==> src/rtl/cs42448_tdm_rx_if.sv <==
// Sample-side bus of the CS42448 TDM receiver: decoded samples, frame strobes and lock status.
// smp_valid, frame_done and frame_err are one-cycle strobes with no back-pressure; the consumer must capture them in the cycle they are high.
interface cs42448_tdm_rx_if #(
    parameter int SAMPLE_BITS = 24,
    parameter int CH_W        = 3
);
    logic [SAMPLE_BITS-1:0] smp_data;
    logic [CH_W-1:0]        smp_ch;
    logic                   smp_valid;
    logic                   frame_done;
    logic                   frame_err;
    logic                   locked;
    logic                   state_dbg;

    modport master (
        output smp_data, smp_ch, smp_valid, frame_done, frame_err, locked, state_dbg
    );

    modport slave (
        input smp_data, smp_ch, smp_valid, frame_done, frame_err, locked, state_dbg
    );
endinterface

==> src/rtl/cs42448_tdm_rx.sv <==
// TDM serial receiver for the CS42448 codec: oversamples SCLK/FS/SDIN in the sys_clk domain,
// locks to frame sync and emits one MSB-first sample per slot.
module cs42448_tdm_rx #(
    parameter int SLOTS       = 8,
    parameter int SLOT_BITS   = 32,
    parameter int SAMPLE_BITS = 24
) (
    input  logic             sys_clk,
    input  logic             sys_nrst,
    input  logic             rx_en,
    input  logic             tdm_sclk,
    input  logic             tdm_fs,
    input  logic             tdm_sdin,
    cs42448_tdm_rx_if.master smp
);
    localparam int CH_W  = (SLOTS > 1) ? $clog2(SLOTS) : 1;
    localparam int BIT_W = (SLOT_BITS > 1) ? $clog2(SLOT_BITS) : 1;
    localparam logic [CH_W-1:0]  LAST_SLOT = CH_W'(SLOTS - 1);
    localparam logic [BIT_W-1:0] LAST_BIT  = BIT_W'(SLOT_BITS - 1);
    localparam logic [BIT_W-1:0] SMP_BIT   = BIT_W'(SAMPLE_BITS - 1);

    typedef enum logic {
        HUNT = 1'b0,
        LOCK = 1'b1
    } state_t;

    state_t                 state;
    logic [2:0]             sync1;
    logic [2:0]             sync2;
    logic                   sclk_d;
    logic                   rise_q;
    logic                   fs_q;
    logic                   sdin_q;
    logic                   fs_prev;
    logic [BIT_W-1:0]       bit_idx;
    logic [CH_W-1:0]        slot_idx;
    logic [SAMPLE_BITS-1:0] shift;
    logic [SAMPLE_BITS-1:0] shift_next;
    logic                   fs_edge;
    logic                   last_bit;

    // fs_q/sdin_q come from the same synchronizer sample as the rise, so data and clock stay aligned.
    assign fs_edge    = fs_q & ~fs_prev;
    assign last_bit   = (slot_idx == LAST_SLOT) && (bit_idx == LAST_BIT);
    assign shift_next = {shift[SAMPLE_BITS-2:0], sdin_q};

    assign smp.state_dbg = state;

    always_ff @(posedge sys_clk or negedge sys_nrst) begin
        if (!sys_nrst) begin
            state          <= HUNT;
            sync1          <= '0;
            sync2          <= '0;
            sclk_d         <= 1'b0;
            rise_q         <= 1'b0;
            fs_q           <= 1'b0;
            sdin_q         <= 1'b0;
            fs_prev        <= 1'b0;
            bit_idx        <= '0;
            slot_idx       <= '0;
            shift          <= '0;
            smp.smp_data   <= '0;
            smp.smp_ch     <= '0;
            smp.smp_valid  <= 1'b0;
            smp.frame_done <= 1'b0;
            smp.frame_err  <= 1'b0;
            smp.locked     <= 1'b0;
        end else begin
            sync1  <= {tdm_sclk, tdm_fs, tdm_sdin};
            sync2  <= sync1;
            sclk_d <= sync2[2];
            rise_q <= sync2[2] & ~sclk_d;
            fs_q   <= sync2[1];
            sdin_q <= sync2[0];

            smp.smp_valid  <= 1'b0;
            smp.frame_done <= 1'b0;
            smp.frame_err  <= 1'b0;

            if (rise_q) begin
                fs_prev <= fs_q;
            end

            if (!rx_en) begin
                state      <= HUNT;
                smp.locked <= 1'b0;
                bit_idx    <= '0;
                slot_idx   <= '0;
            end else if (rise_q) begin
                case (state)
                    HUNT: begin
                        // The FS bit itself carries no data; slot 0 MSB arrives on the next rise.
                        if (fs_edge) begin
                            state      <= LOCK;
                            smp.locked <= 1'b1;
                            bit_idx    <= '0;
                            slot_idx   <= '0;
                        end
                    end
                    LOCK: begin
                        shift <= shift_next;
                        if (fs_edge && !last_bit) begin
                            smp.frame_err <= 1'b1;
                            bit_idx       <= '0;
                            slot_idx      <= '0;
                        end else if (!fs_edge && last_bit) begin
                            smp.frame_err <= 1'b1;
                            state         <= HUNT;
                            smp.locked    <= 1'b0;
                            bit_idx       <= '0;
                            slot_idx      <= '0;
                        end else begin
                            if (bit_idx == SMP_BIT) begin
                                smp.smp_valid <= 1'b1;
                                smp.smp_data  <= shift_next;
                                smp.smp_ch    <= slot_idx;
                            end
                            if (last_bit) begin
                                smp.frame_done <= 1'b1;
                                bit_idx        <= '0;
                                slot_idx       <= '0;
                            end else if (bit_idx == LAST_BIT) begin
                                bit_idx  <= '0;
                                slot_idx <= slot_idx + CH_W'(1);
                            end else begin
                                bit_idx <= bit_idx + BIT_W'(1);
                            end
                        end
                    end
                    default: state <= HUNT;
                endcase
            end
        end
    end
endmodule

==> src/flat_wrapper.sv <==
// flat-port wrapper written by rule: the top's interface ports become plain ports
module cs42448_tdm_rx_flat 
#(
    parameter int SLOTS       = 8,
    parameter int SLOT_BITS   = 32,
    parameter int SAMPLE_BITS = 24
)
  (sys_clk, sys_nrst, rx_en, tdm_sclk, tdm_fs, tdm_sdin, smp_smp_data, smp_smp_ch, smp_smp_valid, smp_frame_done, smp_frame_err, smp_locked, smp_state_dbg);
  cs42448_tdm_rx_if #(.SAMPLE_BITS(SAMPLE_BITS)) smp_i ();
  input  logic sys_clk;
  input  logic sys_nrst;
  input  logic rx_en;
  input  logic tdm_sclk;
  input  logic tdm_fs;
  input  logic tdm_sdin;
  output wire logic [$bits(smp_i.smp_data)-1:0] smp_smp_data;
  output wire logic [$bits(smp_i.smp_ch)-1:0] smp_smp_ch;
  output wire logic [$bits(smp_i.smp_valid)-1:0] smp_smp_valid;
  output wire logic [$bits(smp_i.frame_done)-1:0] smp_frame_done;
  output wire logic [$bits(smp_i.frame_err)-1:0] smp_frame_err;
  output wire logic [$bits(smp_i.locked)-1:0] smp_locked;
  output wire logic [$bits(smp_i.state_dbg)-1:0] smp_state_dbg;
  assign smp_smp_data = smp_i.smp_data;
  assign smp_smp_ch = smp_i.smp_ch;
  assign smp_smp_valid = smp_i.smp_valid;
  assign smp_frame_done = smp_i.frame_done;
  assign smp_frame_err = smp_i.frame_err;
  assign smp_locked = smp_i.locked;
  assign smp_state_dbg = smp_i.state_dbg;
  cs42448_tdm_rx #(.SLOTS(SLOTS), .SLOT_BITS(SLOT_BITS), .SAMPLE_BITS(SAMPLE_BITS)) u_core (.sys_clk(sys_clk), .sys_nrst(sys_nrst), .rx_en(rx_en), .tdm_sclk(tdm_sclk), .tdm_fs(tdm_fs), .tdm_sdin(tdm_sdin), .smp(smp_i));
endmodule
==> config.mk <==
export PLATFORM = ihp-sg13g2
export DESIGN_NAME = cs42448_tdm_rx_flat
export DESIGN_NICKNAME = d
export VERILOG_FILES = /design/src/rtl/cs42448_tdm_rx_if.sv /design/src/rtl/cs42448_tdm_rx.sv /design/src/flat_wrapper.sv
export SDC_FILE = /design/constraint.sdc
export NUM_CORES = 1
export LEC_CHECK = 0
export BUFFER_PORTS_ARGS = -buffer_cell sg13g2_buf_4
export CORE_UTILIZATION = 40
export CTS_BUF_LIST = sg13g2_buf_2 sg13g2_buf_4 sg13g2_buf_8
export CTS_CLUSTER_DIAMETER = 30
export DETAILED_ROUTE_END_ITERATION = 7
export HOLD_SLACK_MARGIN = 0.08
export PLACE_DENSITY = 0.69
export SYNTH_ARGS = -nofsm -noshare
export SYNTH_HDL_FRONTEND = slang
export SYNTH_SLANG_ARGS = --single-unit
==> constraint.sdc <==
create_clock -name sys_clk -period 1 [get_ports sys_clk]
set_input_delay 0.2 -clock sys_clk [delete_from_list [all_inputs] [get_ports sys_clk]]
set_output_delay 0.2 -clock sys_clk [all_outputs]
set_load 0.02 [all_outputs]
==> flow_summary.toml, run 1 <==
[critical_path]
cp_max_fo = 8
critPathKind = "reg -> reg"
worst_setup_path_end_kind = "register"
cp-start-kind = "register"
cp.required_ns = 1.22
cp.arrival_ns = 1.26

[logic_synthesis]
ys_seq_elements = 74
synth.cell_area_sq_um = 5394
synth_warnings = 1
yosysTopAreaCellShare_pct = 67.21
syn_inst = 202
seq_area_frac_synth_pct = 67.21
syn_nets = 208
avgSynthCellArea_sq_um = 26.70
synth_area_leaders = "dfrbpq_1, mux2_1, mux2_2, buf_16, a21oi_1"
synth_cell_types = 28
yosys.area.top_type = "dfrbpq_1"

[clocking]
cts_htree_levels = 4
cts_sinks = 74
numCtsBuffers = 17
cts_root_buf = "buf_4"
clk_path_buf_depth = 2
clkTransAtPathRegs_ns = 0.03
clock_latency_ns = 0.33
cts_tree = "done"

[detailed_routing]
drc = 0
wl_metal4_um = 75
vias = 1783
drt_pass1_iterations = 4
wl_metal3_um = 3380
vias_per_cell = 5.555
drt_iter0_markers = 92
wire_per_inst_um = 23.46
routed_wl_um = 7532
drtAntennaViolNets = 0
wl_metal2_um = 4076

[run_status]
status = "finished, violations left"
violations = "fanout limit, setup timing"

[sta]
relSlewSlack_pct = 89.75
fin_crit_ns = 1.044
skew_ns = 0.005886
tightest_slew_ns = 0.2571
fmax_mhz = 957.7
fin_ws_ns = -0.04420
final_max_slew_viol_count = 0
finalSetupViolCount = 29
grt_setup_unrepaired = "true"
period_share_pct = 104.4
final_hold_viol_count = 0
drv_fanout = 1

[layout]
drive_gt1_share_pct = 31.46
design_area_sq_um = 6915
diodes = 0
areaGrowthSynthToFinish_pct = 28.19
layout_common_cells = "dfrbpq_1, mux2_1, buf_4"
final_cells = 321
mostFrequentLayoutCell = "dfrbpq_1"
nets = 314

[global_routing]
grt_pass1_vias = 1915
grt_use_total_pct = 5.005
grt_pass1_wl_um = 12380
grt_max_degree = 17
grt_remaining_overflow = 0
antenna_found_initial = 0

[power_and_ir_drop]
clockPowerShare_pct = 34.0
p_per_area_nw_per_um2 = 931.3
leakage_nw = 444.0
pwr-share-seq_pct = 63.1
comb_power_share_pct = 2.9
p_switching_w = 0.0009108
p_sw_share_pct = 14.14
p_int_w = 0.005528
peakVddDrop_mv = 8.726

[place]
placedCellCount = 280
dp_hpwl_um = 5509
dp_slack_ns = -0.1625
place_congestion = 0.4705
placedInstanceArea_sq_um = 6211
portBuffers = 37

[flow_run]
cap_violations = 0

[hold_path]
hp-class = "in -> reg"

[floorplan]
ios = 38
core_area_sq_um = 13120
core.rowCount = 30
taps = 0
die_area_sq_um = 22840
dieHeight_um = 151.1
start_util_pct = 41.12
fp.dieW_um = 151.1
==> layout make-up <==
class | count | area [sq um]
clock buffer | 26 | 473.6
multi-input combinational | 114 | 1591
inverter | 5 | 27.22
timing repair buffer | 96 | 1159
clock inverter | 6 | 32.66
fill | 682 | 6203
sequential | 74 | 3631
==> through the flow <==
stage | power (W) | util (%) | hold WS [ns] | setup TNS [ns]
global route | 0.006642 | 52.71 | 0.1383 | -4.129
detailed placement | 0.004277 | 47.34 | 0.1845 | -4.996
floorplan | 0.004170 | - | 0.1836 | -1.996
global placement | 0.004273 | 47.34 | 0.1842 | -5.751
CTS | 0.006483 | 52.05 | 0.08159 | -1.396
finish | 0.006440 | 52.71 | 0.1572 | -0.7450
==> path summary, 6_finish.rpt <==
path	startpoint	end	slack (ns)	cells after the start
worst max-delay path	u_core.bit_idx[1]$_DFFE_PN0P_	u_core.smp.smp_data[23]$_DFFE_PN0P_	-0.04	6
worst min-delay path	rx_en	u_core.smp.locked$_DFFE_PN0P_	0.16	4
worst max register to register	u_core.bit_idx[1]$_DFFE_PN0P_	u_core.smp.smp_data[23]$_DFFE_PN0P_	-0.04	6
worst min register to register	u_core.sync1[1]$_DFF_PN0_	u_core.sync2[1]$_DFF_PN0_	0.19	0
max in group asynchronous	sys_nrst	u_core.sdin_q$_DFF_PN0_	0.22	3
min in group asynchronous	sys_nrst	u_core.shift[2]$_DFFE_PN0P_	0.45	2
==> repair_timing <==
action / in CTS / in global routing
endpoints found under the setup margin: 33 / 56
resized for setup: 6 / 10
hold buffers: 3 / 1
setup buffers: 2 / 3
hold endpoints to repair: 3 / 1
pin swaps: 1 / 7
==> metal layers <==
metal   global-route usage (%)  share of wire [%]  up-vias
Metal1                       -                  -     1010
Metal2                   12.67                 54      755
Metal3                   7.881                 45       18
Metal4                       0                1.0        0
Metal5                       0                  0        -
==> Yosys cell counts, drive strengths merged <==
| cell type | n |
|---|---|
| dfrbpq | 74 |
| mux2 | 52 |
| a21oi | 9 |
| buf | 9 |
| o21ai | 8 |
| nor2 | 7 |
| nand2 | 6 |
| inv | 5 |
| nand3 | 4 |
| nand4 | 4 |
| nor2b | 4 |
| nor3 | 4 |
| xnor2 | 3 |
| a221oi | 2 |
| nor4 | 2 |
| or2 | 2 |
| a21o | 1 |
| a22oi | 1 |
| and2 | 1 |
| and4 | 1 |
| nand2b | 1 |
| nand3b | 1 |
| or3 | 1 |
==> worst max-delay path, stage by stage (launching register included) <==
cell and delay, ns:
dfrbpq_1 0.18, nand4_1 0.11, buf_2 0.10, nor4_2 0.11, buf_2 0.15, buf_8 0.10, mux2_2 0.17
==> registers in the layout, summed over array words and instances, names as in the netlist, 3 cells and up <==
register             count
u_core.bit_idx           5
u_core.shift            23
u_core.slot_idx          3
u_core.smp.smp_ch        3
u_core.smp.smp_data     24
u_core.sync1             3
u_core.sync2             3
==> kinds of logic (layout without fill, tap and decap cells) <==
group | Yosys count | count (layout) | synth area share [%]
AOI/OAI and AO/OA | 21 | 21 | 3.834
buffers and inverters | 14 | 133 | 3.767
xor gates and xnor gates | 3 | 3 | 0.8073
DFF | 74 | 74 | 67.21
and+or+nand+nor | 38 | 38 | 6.660
muxes | 52 | 52 | 17.73
==> power by group through the flow <==
stage	clock (W)	combinational [W]	sequential (W)
floorplan	0	0.0000630	0.00411
global placement	0	0.000170	0.00410
detailed placement	0	0.000174	0.00410
CTS	0.00223	0.000185	0.00406
global route	0.00237	0.000208	0.00407
finish	0.00219	0.000188	0.00406
(Power assumes the default switching activity.)
==> inputs of run 2 (changes only) <==
--- a/config.mk
+++ b/config.mk
@@ -6,12 +6,14 @@
 export NUM_CORES = 1
 export LEC_CHECK = 0
 export BUFFER_PORTS_ARGS = -buffer_cell sg13g2_buf_4
+export CAP_MARGIN = 10
 export CORE_UTILIZATION = 40
 export CTS_BUF_LIST = sg13g2_buf_2 sg13g2_buf_4 sg13g2_buf_8
 export CTS_CLUSTER_DIAMETER = 30
 export DETAILED_ROUTE_END_ITERATION = 7
 export HOLD_SLACK_MARGIN = 0.08
 export PLACE_DENSITY = 0.69
+export SETUP_SLACK_MARGIN = 0.15
 export SYNTH_ARGS = -nofsm -noshare
 export SYNTH_HDL_FRONTEND = slang
 export SYNTH_SLANG_ARGS = --single-unit
==> flow_summary.toml, run 2 (same netlist as run 1, synthesis figures left out) <==
[power_and_ir_drop]
p_switching_w = 0.0009273
p_per_area_nw_per_um2 = 850.9
p_sw_share_pct = 14.35
comb_power_share_pct = 3.3
clockPowerShare_pct = 33.6
pwr-share-seq_pct = 63.0
leakage_nw = 424.4
power_w = 0.006461
peakVddDrop_mv = 9.591
p_int_w = 0.005534

[clocking]
numCtsBuffers = 17
cts_sinks = 74
cts_root_buf = "buf_4"
clkTransAtPathRegs_ns = 0.04
clock_latency_ns = 0.33
cts_tree = "done"
cts_htree_levels = 4
clk_path_buf_depth = 2

[global_routing]
grt_remaining_overflow = 0
grt_pass1_wl_um = 13130
grt_max_degree = 17
antenna_found_initial = 0
grt_use_total_pct = 5.317
grt_pass1_vias = 1969

[sta]
tns_ns = -1.758
fmax_mhz = 927.0
fin_crit_ns = 1.079
relSlewSlack_pct = 90.52
tightest_slew_ns = 0.2376
period_share_pct = 107.9
final_max_slew_viol_count = 0
final_hold_viol_count = 0
drv_fanout = 1
finalSetupViolCount = 34
fin_ws_ns = -0.07875
grt_setup_unrepaired = "true"
hold_ws_ns = 0.1685
skew_ns = 0.005575

[place]
place_congestion = 0.4683
dp_slack_ns = -0.1332
placedInstanceArea_sq_um = 6149
portBuffers = 37
dp_hpwl_um = 5601

[floorplan]
core_area_sq_um = 13120
die_area_sq_um = 22840
core.rowCount = 30
fp.dieW_um = 151.1
taps = 0
dieHeight_um = 151.1
start_util_pct = 41.12
ios = 38

[run_status]
status = "finished, violations left"
violations = "fanout limit, setup timing"

[detailed_routing]
drt_pass1_iterations = 4
drc = 0
drt_iter0_markers = 167
vias_per_cell = 5.744
routed_wl_um = 8689
vias = 1884
drtAntennaViolNets = 0
wire_per_inst_um = 26.49

[critical_path]
critPathKind = "reg -> reg"
worst_setup_path_end_kind = "register"
cp.required_ns = 1.21
cp_max_fo = 8
cp.arrival_ns = 1.29
cp-start-kind = "register"
rrSetupSlack_ns = -0.08

[layout]
drive_gt1_share_pct = 42.68
diodes = 0
largest-register = "u_core.smp.smp_data"
areaGrowthSynthToFinish_pct = 40.77
layout_common_cells = "buf_8, mux2_1, dfrbpq_1"
reg.largest.list = "u_core.smp.smp_data: 24 flops, u_core.shift: 23 flops, u_core.bit_idx: 5 flops"
design_area_sq_um = 7593
nets = 322
largest_reg_flops = 24
mostFrequentLayoutCell = "buf_8"

[hold_path]
hp-class = "in -> reg"

[flow_run]
cap_violations = 0
==> run 2: cell count changes in the layout (fill, tap and decap cells not counted), moves of 7 or more <==
cell      previous run  this run
buf_16               0         7
buf_4               39        11
buf_8               24        55
dfrbpq_1            71        43
dfrbpq_2             3        31
==> run 2: cell type report <==
cell class | instances | area [sq um]
multi-input cells | 114 | 1598
fillers | 636 | 5525
inverters | 5 | 29.03
flip-flops and latches | 74 | 3681
repair buffers | 104 | 1787
clock buffers | 25 | 464.5
clock inverters | 6 | 32.66
==> run 2: power groups by stage <==
stage / registers [W] / clock network (W) / logic (W)
after floorplan: 0.00411 / 0 / 0.0000632
after global placement: 0.00410 / 0 / 0.000160
after detailed placement: 0.00411 / 0 / 0.000164
after CTS: 0.00407 / 0.00221 / 0.000193
after global routing: 0.00407 / 0.00236 / 0.000235
final: 0.00407 / 0.00217 / 0.000215
==> run 2: worst paths after layout <==
| path | to | from | cells past startpoint |
|---|---|---|---|
| worst max register to register | u_core.smp.smp_data[23]$_DFFE_PN0P_ | u_core.bit_idx[4]$_DFFE_PN0P_ | 5 |
| worst min register to register | u_core.sdin_q$_DFF_PN0_ | u_core.sync2[0]$_DFF_PN0_ | 0 |
| worst max-delay path | u_core.smp.smp_data[23]$_DFFE_PN0P_ | u_core.bit_idx[4]$_DFFE_PN0P_ | 5 |
| min in group asynchronous | u_core.smp.smp_data[21]$_DFFE_PN0P_ | sys_nrst | 2 |
| max in group asynchronous | u_core.smp.smp_data[6]$_DFFE_PN0P_ | sys_nrst | 4 |
| worst min-delay path | u_core.smp.locked$_DFFE_PN0P_ | rx_en | 4 |
==> run 2: stage by stage <==
stage	utilization (%)	cells
global placement	46.87	271
finish	57.88	328
detailed placement	46.87	271
floorplan	-	202
global route	57.88	328
CTS	52.86	313
==> run 2: worst max-delay path, cell delays in order, from the launching register on <==
cell and delay [ns]:
dfrbpq_2 0.19, nand4_1 0.18, nor4_2 0.17, buf_8 0.15, buf_8 0.09, mux2_2 0.17
==> run 2: metal layers <==
metal / GRT usage [%] / wire, um / part of all wire (%)
Metal5: 0 / 0 / 0
Metal4: 0 / 162 / 1.9
Metal2: 13.14 / 4865 / 56
Metal3: 8.622 / 3661 / 42
==> run 2: timing repair <==
action | in CTS | in global routing
endpoints found under the hold margin | 6 | 0
pin swaps | 7 | 5
gates cloned | 0 | 0
hold buffers | 4 | 0
endpoints found under the setup margin | 66 | 94
setup buffers | 7 | 15
resized for setup | 29 | 77
